### config.mk
export PLATFORM = ihp-sg13g2
export DESIGN_NAME = key_search_ctrl
export DESIGN_NICKNAME = d
export VERILOG_FILES = /design/src/rtl/key_search_pkg.sv /design/src/rtl/key_search_ctrl.sv
export SDC_FILE = /design/constraint.sdc
export NUM_CORES = 1
export LEC_CHECK = 0
export BUFFER_PORTS_ARGS = -buffer_cell sg13g2_buf_4
export CAP_MARGIN = 20
export CORE_UTILIZATION = 40
export DETAILED_ROUTE_END_ITERATION = 8
export GPL_TIMING_DRIVEN = 0
export HOLD_SLACK_MARGIN = 0.06
export PLACE_DENSITY = 0.57
export SYNTH_ARGS = -nofsm -noshare
export SYNTH_HDL_FRONTEND = slang
export SYNTH_SLANG_ARGS = --single-unit
### constraint.sdc
create_clock -name clk -period 2.2 [get_ports clk]
set_input_delay 0.22 -clock clk [delete_from_list [all_inputs] [get_ports clk]]
set_output_delay 0.22 -clock clk [all_outputs]
set_load 0.02 [all_outputs]
### src/rtl/key_search_pkg.sv
// Shared types and character-class helpers for the RC4 brute-force key sequencer.
package key_search_pkg;

    typedef enum logic [3:0] {
        IDLE,
        RESTART,
        RUN,
        RD_ADDR,
        RD_WAIT,
        RD_CMP,
        NEXT,
        FOUND,
        EXHAUSTED
    } ks_state_t;

    localparam logic [7:0] CHAR_SPACE = 8'h20;
    localparam logic [7:0] CHAR_LO    = 8'h61;
    localparam logic [7:0] CHAR_HI    = 8'h7A;

    // Plaintext alphabet is lowercase a-z plus space; everything else rejects the key.
    function automatic bit is_valid_char(logic [7:0] c);
        return (c == CHAR_SPACE) || ((c >= CHAR_LO) && (c <= CHAR_HI));
    endfunction

endpackage

### src/rtl/key_search_ctrl.sv
// RC4 key search sequencer: restarts the decrypt datapath per key and scans d_mem for plain text.
// Optional KEY_SEARCH_EARLY_ABORT_EN: abandon a key at its first invalid byte instead of scanning all bytes.
module key_search_ctrl
    import key_search_pkg::*;
#(
    parameter int          MSG_LEN = 32,
    parameter logic [23:0] KEY_MIN = 24'h000000,
    parameter logic [23:0] KEY_MAX = 24'h3FFFFF,
    parameter int          ADDR_W  = 8
) (
    input  logic              clk,
    input  logic              reset_n,
    input  logic              start,
    output logic [23:0]       secret_key,
    output logic              dp_reset,
    output logic              dp_start,
    input  logic              dp_done,
    output logic [ADDR_W-1:0] d_rd_addr,
    input  logic [7:0]        d_rd_data,
    output logic              busy,
    output logic              found,
    output logic              exhausted
);

    localparam int              IDX_W    = $clog2(MSG_LEN) + 1;
    localparam logic [IDX_W-1:0] LAST_IDX = IDX_W'(MSG_LEN - 1);

    ks_state_t         state;
    logic [IDX_W-1:0]  idx;
    logic              bad;
    logic              cur_invalid;

    assign cur_invalid = !is_valid_char(d_rd_data);

    // Outputs are registered and take the value belonging to the state being entered,
    // so d_rd_addr changes on entry to RD_ADDR and the sample in RD_CMP is two cycles later.
    always_ff @(posedge clk or negedge reset_n) begin
        if (!reset_n) begin
            state      <= IDLE;
            secret_key <= KEY_MIN;
            dp_reset   <= 1'b0;
            dp_start   <= 1'b0;
            d_rd_addr  <= '0;
            busy       <= 1'b0;
            found      <= 1'b0;
            exhausted  <= 1'b0;
            idx        <= '0;
            bad        <= 1'b0;
        end else begin
            case (state)
                IDLE, FOUND, EXHAUSTED: begin
                    if (start) begin
                        secret_key <= KEY_MIN;
                        found      <= 1'b0;
                        exhausted  <= 1'b0;
                        busy       <= 1'b1;
                        dp_reset   <= 1'b1;
                        dp_start   <= 1'b0;
                        idx        <= '0;
                        bad        <= 1'b0;
                        state      <= RESTART;
                    end
                end
                RESTART: begin
                    dp_reset <= 1'b0;
                    dp_start <= 1'b1;
                    state    <= RUN;
                end
                RUN: begin
                    if (dp_done) begin
                        dp_start  <= 1'b0;
                        d_rd_addr <= ADDR_W'(idx);
                        state     <= RD_ADDR;
                    end
                end
                RD_ADDR: begin
                    state <= RD_WAIT;
                end
                RD_WAIT: begin
                    state <= RD_CMP;
                end
                RD_CMP: begin
`ifdef KEY_SEARCH_EARLY_ABORT_EN
                    if (cur_invalid) begin
                        state <= NEXT;
                    end else if (idx == LAST_IDX) begin
                        if (bad) begin
                            state <= NEXT;
                        end else begin
                            found <= 1'b1;
                            busy  <= 1'b0;
                            state <= FOUND;
                        end
                    end else begin
                        idx       <= idx + 1'b1;
                        d_rd_addr <= ADDR_W'(idx + 1'b1);
                        state     <= RD_ADDR;
                    end
`else
                    if (idx == LAST_IDX) begin
                        if (bad || cur_invalid) begin
                            state <= NEXT;
                        end else begin
                            found <= 1'b1;
                            busy  <= 1'b0;
                            state <= FOUND;
                        end
                    end else begin
                        bad       <= bad | cur_invalid;
                        idx       <= idx + 1'b1;
                        d_rd_addr <= ADDR_W'(idx + 1'b1);
                        state     <= RD_ADDR;
                    end
`endif
                end
                NEXT: begin
                    // The key space does not wrap: the last key is left on secret_key when exhausted.
                    if (secret_key == KEY_MAX) begin
                        exhausted <= 1'b1;
                        busy      <= 1'b0;
                        state     <= EXHAUSTED;
                    end else begin
                        secret_key <= secret_key + 24'd1;
                        dp_reset   <= 1'b1;
                        idx        <= '0;
                        bad        <= 1'b0;
                        state      <= RESTART;
                    end
                end
                default: begin
                    state <= IDLE;
                    busy  <= 1'b0;
                end
            endcase
        end
    end

endmodule

==> results of run 1 <==
==> area by class of cell <==
type / count / area [um^2] / share of cell area (%)
clock buffers: 9 / 131 / 2.06
clock inverters: 1 / 5.44 / 0.0860
inverters: 30 / 163 / 2.58
repair buffers: 72 / 864 / 13.6
flip-flops and latches: 47 / 2300 / 36.4
tie cells: 1 / 7.26 / 0.115
plain buffers: 20 / 220 / 3.47
multi-input cells: 255 / 2640 / 41.7
==> through the flow <==
| step | utilization (%) | area, um^2 | instances |
|---|---|---|---|
| floorplan | - | 5330 | 353 |
| global placement | 46.2 | 6010 | 400 |
| detailed placement | 47.6 | 6190 | 425 |
| CTS | 48.6 | 6330 | 435 |
| global route | 48.6 | 6330 | 435 |
| finish | 48.6 | 6330 | 435 |
==> worst max path at each step <==
stage	end	cells past startpoint	startpoint	slack (ns)
CTS	idx[1]$_DFFE_PN0P_	8	secret_key[18]$_DFFE_PN0P_	0.34
finish	idx[1]$_DFFE_PN0P_	8	secret_key[18]$_DFFE_PN0P_	0.37
floorplan	secret_key[10]$_DFFE_PN0P_	8	secret_key[2]$_DFFE_PN0P_	0.77
global route	busy$_DFFE_PN0P_	10	state[3]$_DFFE_PN0P_	0.18
global placement	bad$_DFFE_PN0P_	6	secret_key[17]$_DFFE_PN0P_	0.55
detailed placement	bad$_DFFE_PN0P_	8	secret_key[18]$_DFFE_PN0P_	0.34
==> power by group through the flow <==
stage	Combinational (mW)	Clock, mW	Sequential (mW)
floorplan	0.420	0	1.43
global placement	0.705	0	1.41
detailed placement	0.747	0	1.41
CTS	0.751	0.363	1.39
global route	0.831	0.395	1.40
finish	0.742	0.350	1.39
==> sequential cells by signal, indices dropped and copies added (netlist names) <==
register / flops
d_rd_addr: 7
busy: 1
exhausted: 1
state: 4
secret_key: 24
found: 1
idx: 6
dp_reset: 1
dp_start: 1
bad: 1
==> routing by layer <==
metal,global-route usage [%],wire length [um]
Metal5,0,0
Metal2,17.7,5940
Metal3,11.9,5390
Metal4,0,302
==> cells in the mapped netlist <==
library cell / n / area share, %
dfrbpq_1: 47 / 43
nand2_1: 46 / 6.3
o21ai_1: 33 / 5.6
inv_1: 30 / 3.1
a21o_1: 15 / 3.6
a21oi_1: 15 / 2.6
a221oi_1: 14 / 3.8
nand3_1: 12 / 2.0
nor2_1: 12 / 1.6
and2_1: 11 / 1.9
nand4_1: 11 / 2.2
a22oi_1: 9 / 1.8
buf_1: 9 / 1.2
nor4_1: 9 / 1.8
mux2_1: 8 / 2.7
and4_1: 7 / 1.9
nand2b_1: 7 / 1.2
nor2b_1: 7 / 1.2
nor3_1: 7 / 1.2
and3_1: 6 / 1.4
buf_2: 6 / 1.0
or3_1: 5 / 1.2
xnor2_1: 5 / 1.4
nand3b_1: 4 / 0.95
or2_1: 4 / 0.68
buf_8: 3 / 1.3
or4_1: 3 / 0.82
buf_4: 2 / 0.54
and3_2: 1 / 0.24
and4_2: 1 / 0.31
nor3_2: 1 / 0.31
nor4_2: 1 / 0.41
tielo: 1 / 0.14
xor2_1: 1 / 0.27
==> layout by cell type (no fill, tap or decap), types with 8 or more instances in the layout <==
cell | netlist | routed
buf_4 | 2 | 58
o21ai_1 | 33 | 33
a21oi_1 | 15 | 15
nand2_1 | 46 | 46
nor2_1 | 12 | 12
nand3_1 | 12 | 12
inv_1 | 30 | 31
buf_1 | 9 | 34
a221oi_1 | 14 | 14
a21o_1 | 15 | 15
dfrbpq_1 | 47 | 47
nand4_1 | 11 | 11
and2_1 | 11 | 11
nor4_1 | 9 | 9
mux2_1 | 8 | 8
a22oi_1 | 9 | 9
==> cell families after synthesis <==
kind of cell / count (synthesis) / synth area share (%)
simple gates: 155 / 27.7
xor+xnor: 6 / 1.63
compound gates: 86 / 17.4
mux: 8 / 2.72
buf+inv: 50 / 7.18
other cells: 1 / 0.136
flops: 47 / 43.2
==> worst max-delay path, stage by stage, from the launching register on <==
cell	delay, ns
dfrbpq_1	0.26
nand2_1	0.12
nor4_2	0.20
buf_1	0.22
and4_1	0.21
buf_8	0.08
buf_1	0.17
a221oi_1	0.29
o21ai_1	0.14
==> summary.txt, run 1 <==
Status
  • Status: complete, no violations

STA
  • Max-slew violation count: 0
  • Period utilisation layout: 83.1%
  • Fin. Hold Viols: 0
  • Max Freq: 0.547 GHz
  • Worst Skew: 0.00616 ns
  • Setup violations, final: 0
  • Final Critical Period: 1.83 ns
  • Slew headroom: 78.1%
  • Worst hold slack: 0.287 ns
  • Fin worst setup slack: 0.371 ns
  • Max-fanout violation count: 0
  • Pin slew with the least headroom to its limit: 0.550 ns
  • RSZ-0062 raised after global routing: no
  • Post-Route Setup TNS: 0 ns

Setup path
  • Required time of the critical path: 2.29 ns
  • R2R Path Start: secret_key[18]$_DFFE_PN0P_
  • Setup slack, reg-to-reg: 0.37 ns
  • Crit path kind: reg2reg
  • Worst r2r dst: idx[1]$_DFFE_PN0P_
  • CP arrival: 1.92 ns
  • Critical path fanouts, max: 8
  • R2R depth: 8
  • Startpoint Class: flop
  • CP endpoint kind: flop

Logic synthesis
  • Seq/Total Area, Yosys: 43.2%
  • Syn nets: 365
  • Post-Synthesis Cells: 353
  • Synthesized area per cell: 15.1 um^2
  • Post-synthesis register bit count: 47
  • Synth warn: 1
  • Synth cell types: 34
  • Post-Syn Area: 0.00533 mm^2

Detailed routing
  • # DRC: 0
  • Post-Route WL: 11.6 mm
  • Initial DRT Pass Iterations: 4
  • Routed WL per cell: 26.8 um
  • Vias: 2833
  • Initial drt markers: 206
  • Detail Route Antenna Nets: 0
  • Vias per cell: 6.51

GRT
  • First-pass GRT wire length: 18.8 mm
  • Largest net degree at the start of global routing: 9
  • Initial antenna violation count: 0
  • Vias in the first global route: 2944
  • GRT overflow: 0
  • Gr usage total: 7.26%

Floorplan
  • Core Rows: 30
  • Die width: 150 um
  • Core footprint: 0.0130 mm^2
  • Initial Util: 41.0%
  • Die ar.: 0.0226 mm^2
  • Top Ports: 49
  • Die Ht: 150 um
  • N_taps: 0

Pwr
  • Share of power burned in the clock network: 14.1%
  • P_leak: 449 nW
  • Switching portion of total power: 28.2%
  • Psw: 0.701 mW
  • Pwr Total: 2.48 mW
  • Power share of the sequential group: 56.0%
  • P per Cell Area: 392 mW/mm^2
  • P_int: 1.78 mW
  • Worst VDD drop: 0.00375 V
  • Part of the power in combinational logic: 29.9%

Clock network
  • CTS clock-pin slew for the worst setup and hold paths: 0.05 ns
  • Post-CTS Setup Bufs: 0
  • Cts bufs inserted: 9
  • CTS tree: built
  • H-Tree Level Count: 3
  • CTS resizes: 0
  • Clk Latency, worst-skew pair: 0.23 ns
  • CTS hold repair buffers: 0
  • Clock Tree Buf Depth: 2
  • CTS Sinks: 47
  • Root Buffer: buf_4

Hold path
  • Hold EP: d_rd_addr[0]$_DFFE_PN0P_
  • Hold Crit Depth: 2
  • Hold Path Class: reg2reg
  • Hold_sp: d_rd_addr[0]$_DFFE_PN0P_

Flow run
  • Maximum Capacitance Violations: 0

Layout
  • Share of cells above drive strength 1: 16.3%
  • Area Overhead vs Synth: 18.8%
  • Final #Nets: 448
  • ANT cells: 0
  • Fill count: 782

Place
  • Setup Slack @ Placement: 0.345 ns
  • Routability cong.: 0.515
  • Dpl hpwl: 8.90 mm
  • IO Port Bufs: 47
(Power assumes the default switching activity.)
==> run 2, diff against run 1 <==
- ABC_AREA: not set -> 1
- PLACE_DENSITY: 0.57 -> 0.6
- clock period: 2.2 -> 1.5 ns (I/O delays scaled with it)
==> summary.txt, run 2 <==
Place
  • Routability cong.: 0.532 (+3.4%)
  • Dpl hpwl: 6.91 mm (-22%)
  • Setup Slack @ Placement: -1.32 ns (-1.67 ns)
  • IO Port Bufs: 47 (unchanged)
  • Post-DP Area: 0.00537 mm^2 (-13%)

STA
  • Setup violations, final: 36 (+36)
  • RSZ-0062 raised after global routing: yes
  • Max-slew violation count: 0 (unchanged)
  • Fin. Hold Viols: 0 (unchanged)
  • Worst Skew: 0.00409 ns (-0.00207 ns)
  • Pin slew with the least headroom to its limit: 0.249 ns (-0.301 ns)
  • Final Critical Period: 2.07 ns (+0.237 ns)
  • Period utilisation layout: 138% (+55 points)
  • Max-fanout violation count: 0 (unchanged)
  • Max Freq: 0.484 GHz (-11%)
  • Fin worst setup slack: -0.565 ns (-0.937 ns)
  • Slew headroom: 90.1% (+12 points)

Detailed routing
  • Vias per cell: 5.61 (-14%)
  • Vias: 2535 (-11%)
  • Metal3 wire length: 4.05 mm (-25%)
  • Routed WL per cell: 21.8 um (-19%)
  • # DRC: 0 (unchanged)
  • Post-Route WL: 9.84 mm (-15%)
  • Detail Route Antenna Nets: 0 (unchanged)
  • Metal2 WL: 5.33 mm (-10%)
  • WL Metal4: 448 um (+48%)
  • Initial DRT Pass Iterations: 4 (unchanged)
  • Initial drt markers: 189 (-8.3%)

Floorplan
  • Die width: 142 um (-5.5%)
  • Core footprint: 0.0109 mm^2 (-16%)
  • Core Rows: 27 (-10%)
  • Top Ports: 49 (unchanged)
  • Die Ht: 142 um (-5.5%)
  • Initial Util: 42.2% (+1.2 points)
  • Die ar.: 0.0202 mm^2 (-11%)
  • N_taps: 0 (unchanged)

Setup path
  • Required time of the critical path: 1.61 ns (-0.68 ns)
  • Critical path fanouts, max: 4 (-4)
  • R2R Path Start: secret_key[2]$_DFFE_PN0P_
  • Worst r2r dst: secret_key[7]$_DFFE_PN0P_
  • R2R depth: 16 (+8)
  • CP startpoint: secret_key[2]$_DFFE_PN0P_
  • CP endpoint kind: flop
  • CP arrival: 2.18 ns (+0.26 ns)
  • Setup slack, reg-to-reg: -0.57 ns (-0.94 ns)
  • Crit path kind: reg2reg
  • Startpoint Class: flop

Hold path
  • Hold Crit Depth: 3 (+1)
  • Hold Path Class: in2reg
  • Hold EP: busy$_DFFE_PN0P_
  • Hold_sp: start

Layout
  • Biggest register: secret_key
  • Max reg flops: 24 (unchanged)
  • Final #Nets: 459 (+2.5%)
  • Share of cells above drive strength 1: 29.2% (+13 points)
  • Area Overhead vs Synth: 35.8%
  • ANT cells: 0 (unchanged)
  • Fill count: 613 (-22%)
  • Area of the multi-input gates: 0.00214 mm^2 (-19%)
  • Design area: 0.00623 mm^2 (-1.5%)
  • Register area: 0.00231 mm^2 (+0.24%)
  • Most common cell after layout, fill and taps aside: nand2_1
  • Largest regs: secret_key x24, d_rd_addr x7, idx x6
  • Leading cell types in the layout, fill and taps excluded: 62 x nand2_1, 57 x buf_1, 56 x buf_4, 48 x inv_1, 45 x nand2_2

Logic synthesis
  • Synthesized area per cell: 14.0 um^2 (-7.0%)
  • Count leader, synth: nand2_1
  • Post-Synthesis Cells: 327 (-7.4%)
  • Syn nets: 339 (-7.1%)
  • Synth warn: 1 (unchanged)
  • Post-Syn Area: 0.00459 mm^2 (-14%)
  • Seq/Total Area, Yosys: 50.2% (+7.0 points)
  • Commonest cells in the netlist: 105 x nand2_1, 47 x dfrbpq_1, 47 x inv_1
  • Post-synthesis register bit count: 47 (unchanged)
  • Ys flop type: dfrbpq_1
  • Synth cell types: 23 (-32%)
  • Area share of the largest cell type after synthesis: 50.2% (+7.0 points)
  • Largest cells by area after synthesis: dfrbpq_1 50%, nand2_1 17%, inv_1 5.6%, nand3_1 4.0%, a21oi_1 3.0%
  • Area leader, netlist: dfrbpq_1

GRT
  • Gr usage total: 6.80% (-0.46 points)
  • Largest net degree at the start of global routing: 9 (unchanged)
  • GRT overflow: 0 (unchanged)
  • Initial antenna violation count: 0 (unchanged)
  • First-pass GRT wire length: 15.5 mm (-18%)
  • Vias in the first global route: 2497 (-15%)

Clock network
  • Root Buffer: buf_4
  • CTS clock-pin slew for the worst setup and hold paths: 0.05 ns (about the same)
  • H-Tree Level Count: 3 (unchanged)
  • Clock Tree Buf Depth: 2 (unchanged)
  • CTS tree: built
  • CTS Sinks: 47 (unchanged)
  • Cts bufs inserted: 9 (unchanged)
  • CTS hold repair buffers: 0 (unchanged)
  • Clk Latency, worst-skew pair: 0.23 ns (about the same)

Status
  • Failing checks: negative setup slack
  • Status: finished, violations left

Pwr
  • Pwr Total: 3.92 mW (+58%)
  • P_leak: 326 nW (-27%)
  • P per Cell Area: 628 mW/mm^2 (+60%)
  • Worst VDD drop: 0.00806 V (+120%)

Flow run
  • Maximum Capacitance Violations: 0 (unchanged)
## run 2: worst max-delay path, stage by stage, from the launching register on
cell and delay, ns:
dfrbpq_2 0.20, nand3_1 0.12, nor3_2 0.12, nand4_1 0.17
nor3_2 0.13, nand4_1 0.13, buf_2 0.12, nor3_2 0.09
nand4_1 0.10, buf_2 0.11, nor3_2 0.08, nand4_1 0.16
nand2_2 0.13, buf_8 0.10, buf_2 0.08, nand2_1 0.06
nand2_1 0.05
## run 2: worst max path at each step
stage / end / depth (start not counted)
finish: secret_key[7]$_DFFE_PN0P_ / 16
global route: secret_key[7]$_DFFE_PN0P_ / 16
detailed placement: secret_key[15]$_DFFE_PN0P_ / 14
floorplan: secret_key[11]$_DFFE_PN0P_ / 13
global placement: secret_key[15]$_DFFE_PN0P_ / 13
CTS: idx[2]$_DFFE_PN0P_ / 15
## run 2: timing repair
| action | in CTS | in global routing |
|---|---|---|
| resized for setup | 29 | 39 |
| setup endpoints to repair | 42 | 41 |
| pin swaps | 11 | 16 |
| endpoints found under the hold margin | 0 | 0 |
| setup buffers | 45 | 15 |
## run 2: routing by layer
| layer | part of all wire, % | GRT usage, % |
|---|---|---|
| Metal2 | 54 | 17.8 |
| Metal3 | 41 | 9.93 |
| Metal4 | 4.6 | 0.415 |
| Metal5 | 0.071 | 0 |
## run 2: through the flow
stage,hold slack [ns],util [%],instances,TNS [ns]
after floorplan,0.247,-,327,-19.97
after global placement,0.280,48.5,374,-35.91
after detailed placement,0.288,49.4,387,-40.53
after CTS,0.173,55.3,444,-20.60
after global routing,0.202,57.3,452,-24.00
final,0.201,57.3,452,-17.95
## run 2: area by class of cell
type                            instances  share of cell area, %
Sequential cell                        47                   37.0
Timing Repair Buffer                  109                   20.2
Inverter                               47                   4.10
Tie cell                                1                  0.116
Buffer                                  6                   1.22
Clock buffer                           15                   2.79
Multi-Input combinational cell        226                   34.4
Clock inverter                          1                 0.0873
## run 2: kinds of logic after synthesis
group	count (synthesis)	synth area share [%]
AND/OR/NAND/NOR	186	33.2
buffers and inverters	53	7.24
flip-flops	47	50.2
AO/OA/AOI/OAI	34	7.04
multiplexers	4	1.58
XOR/XNOR	2	0.633
other	1	0.158
## run 2: power breakdown
group	internal (mW)	switching, mW	total, mW
Combinational	0.599	0.693	1.29
Clock	0.268	0.286	0.554
Sequential	1.98	0.0897	2.07
Total	2.85	1.07	3.92
==> run 3, diff against run 2 <==
- clock period: 1.5 -> 1.69 ns (I/O delays scaled with it)
==> summary.txt, run 3 (synthesis results as in run 2) <==
Place
  • Setup Slack @ Placement: -1.13 ns (+0.190 ns)
  • Routability cong.: 0.532 (unchanged)
  • IO Port Bufs: 47 (unchanged)
  • Post-DP Area: 0.00537 mm^2 (unchanged)
  • Dpl hpwl: 6.91 mm (unchanged)

GRT
  • Gr usage total: 6.80% (unchanged)
  • GRT overflow: 0 (unchanged)
  • Largest net degree at the start of global routing: 9 (unchanged)
  • Initial antenna violation count: 0 (unchanged)
  • First-pass GRT wire length: 15.5 mm (unchanged)
  • Vias in the first global route: 2497 (unchanged)

Clock network
  • H-Tree Level Count: 3 (unchanged)
  • Clock Tree Buf Depth: 2 (unchanged)
  • Root Buffer: buf_4
  • CTS clock-pin slew for the worst setup and hold paths: 0.05 ns (about the same)
  • Clk Latency, worst-skew pair: 0.23 ns (about the same)
  • Cts bufs inserted: 9 (unchanged)
  • CTS hold repair buffers: 0 (unchanged)
  • CTS tree: built
  • CTS Sinks: 47 (unchanged)

Pwr
  • P per Cell Area: 556 mW/mm^2 (-12%)
  • Part of the power in combinational logic: 32.5% (-0.5 points)
  • Worst VDD drop: 0.00716 V (-11%)
  • Psw: 0.943 mW (-12%)
  • Switching portion of total power: 27.4% (+0.049 points)
  • Power share of the sequential group: 53.3% (+0.5 points)
  • P_int: 2.50 mW (-12%)
  • P_leak: 328 nW (+0.40%)
  • Share of power burned in the clock network: 14.2% (about the same)

STA
  • Period utilisation layout: 122% (-16 points)
  • Fin. Hold Viols: 0 (unchanged)
  • Max-slew violation count: 0 (unchanged)
  • RSZ-0062 raised after global routing: yes
  • Worst Skew: 0.00354 ns (-0.000548 ns)
  • Final Critical Period: 2.06 ns (-0.00659 ns)
  • Max Freq: 0.486 GHz (+0.32%)
  • Fin worst setup slack: -0.368 ns (+0.197 ns)
  • Post-Route Setup TNS: -10.84 ns (+7.11 ns)
  • Slew headroom: 90.0% (about the same)
  • Pin slew with the least headroom to its limit: 0.250 ns (+0.000922 ns)
  • Setup violations, final: 36 (unchanged)
  • Max-fanout violation count: 0 (unchanged)

Setup path
  • CP startpoint: secret_key[2]$_DFFE_PN0P_
  • Startpoint Class: flop
  • R2R depth: 16 (unchanged)
  • CP max stage cell: dfrbpq_2
  • Crit. path cell count: 16 (unchanged)
  • WP buf/inv: 4 (unchanged)
  • Crit path kind: reg2reg
  • Critical path fanouts, max: 4 (unchanged)
  • CP arrival: 2.17 ns (about the same)
  • CP endpoint kind: flop
  • Required time of the critical path: 1.80 ns (+0.19 ns)
  • Worst path max stage delay: 0.20 ns (about the same)
  • CP delay by family, top: simple AND/OR/NAND/NOR gates
  • R2R Path Start: secret_key[2]$_DFFE_PN0P_
  • Crit-path cells: nand3_1 -> nor3_2 -> nand4_1 -> nor3_2 -> nand4_1 -> buf_2 -> nor3_2 -> nand4_1 -> buf_2 -> nor3_2 -> nand4_1 -> nand2_2 -> buf_8 -> buf_2 -> nand2_1 -> nand2_1

Layout
  • Largest regs: secret_key x24, d_rd_addr x7, idx x6
  • ANT cells: 0 (unchanged)
  • Area Overhead vs Synth: 35.2%
  • Fill count: 614 (+0.16%)
  • Design area: 0.00621 mm^2 (-0.44%)
  • Biggest register: secret_key
  • Leading cell types in the layout, fill and taps excluded: 61 x nand2_1, 58 x buf_1, 56 x buf_4, 48 x inv_1, 46 x nand2_2
  • Max reg flops: 24 (unchanged)
  • Share of cells above drive strength 1: 28.8% (-0.38 points)
  • Final #Nets: 458 (-0.22%)
  • Most common cell after layout, fill and taps aside: nand2_1

Floorplan
  • Die ar.: 0.0202 mm^2 (unchanged)
  • Top Ports: 49 (unchanged)
  • Initial Util: 42.2% (unchanged)
  • Core Rows: 27 (unchanged)
  • Die Ht: 142 um (unchanged)
  • Die width: 142 um (unchanged)
  • Core footprint: 0.0109 mm^2 (unchanged)
  • N_taps: 0 (unchanged)

Detailed routing
  • # DRC: 0 (unchanged)
  • Routed WL per cell: 21.8 um (about the same)
  • Vias: 2523 (-0.47%)
  • Initial DRT Pass Iterations: 4 (unchanged)
  • Initial drt markers: 236 (+25%)
  • Post-Route WL: 9.82 mm (-0.20%)
  • Detail Route Antenna Nets: 0 (unchanged)
  • Vias per cell: 5.59 (-0.25%)

Status
  • Status: finished, violations left
  • Failing checks: negative setup slack

Hold path
  • Hold_sp: start
  • Hold Crit Depth: 3 (unchanged)
  • Hold Path Class: in2reg

Flow run
  • Maximum Capacitance Violations: 0 (unchanged)
==> run 3: changes by cell type in the layout (fill, tap and decap cells not counted), sizes merged <==
cell	change
buf	-1
==> run 3: area by class of cell <==
cell class	count	area, um^2	area share [%]
multi-input combinational	226	2140	34.5
clock buffer	15	174	2.81
tie	1	7.26	0.117
sequential	47	2310	37.2
inverter	47	256	4.12
clock inverter	1	5.44	0.0877
buffer	6	76.2	1.23
timing repair buffer	108	1240	19.9
==> run 3: repair_timing <==
action                                 4_1_cts  5_1_grt
setup endpoints to repair                   36       39
pin swaps                                   11       15
setup buffers                               45       14
resized for setup                           28       39
endpoints found under the hold margin        0        0
==> run 3: layer usage <==
| metal | share of wire, % | wire length, um | track usage, % |
|---|---|---|---|
| Metal3 | 41 | 4040 | 9.93 |
| Metal5 | 0 | 0 | 0 |
| Metal2 | 55 | 5370 | 17.8 |
| Metal4 | 4.1 | 399 | 0.415 |
==> run 3: power groups by stage <==
stage	Clock, mW	Sequential [mW]	Combinational [mW]
after floorplan	0	1.90	0.507
after global routing	0.553	1.85	1.23
final	0.491	1.84	1.12
after global placement	0	1.87	0.847
after CTS	0.512	1.83	1.06
after detailed placement	0	1.87	0.877
==> run 3: through the flow <==
step	power (mW)	cells	utilization (%)	hold WS, ns
floorplan	2.41	327	-	0.266
global placement	2.71	374	48.5	0.280
detailed placement	2.75	387	49.4	0.288
CTS	3.41	444	55.3	0.192
global route	3.63	451	57.1	0.221
finish	3.45	451	57.1	0.219
==> run 3: path summary, 6_finish.rpt <==
kind | to | slack (ns)
hold / removal | busy$_DFFE_PN0P_ | 0.22
setup reg to reg | secret_key[7]$_DFFE_PN0P_ | -0.37
min in group asynchronous | secret_key[3]$_DFFE_PN0P_ | 0.47
hold reg to reg | idx[3]$_DFFE_PN0P_ | 0.30
setup / recovery | secret_key[7]$_DFFE_PN0P_ | -0.37
max in group asynchronous | secret_key[20]$_DFFE_PN0P_ | 0.91
==> run 3: worst reg2reg max path, stage delays in order (launching register included) <==
cell and delay, ns:
dfrbpq_2 0.20, nand3_1 0.12, nor3_2 0.12, nand4_1 0.17, nor3_2 0.13, nand4_1 0.13
buf_2 0.12, nor3_2 0.09, nand4_1 0.10, buf_2 0.11, nor3_2 0.08, nand4_1 0.15
nand2_2 0.13, buf_8 0.10, buf_2 0.08, nand2_1 0.06, nand2_1 0.05
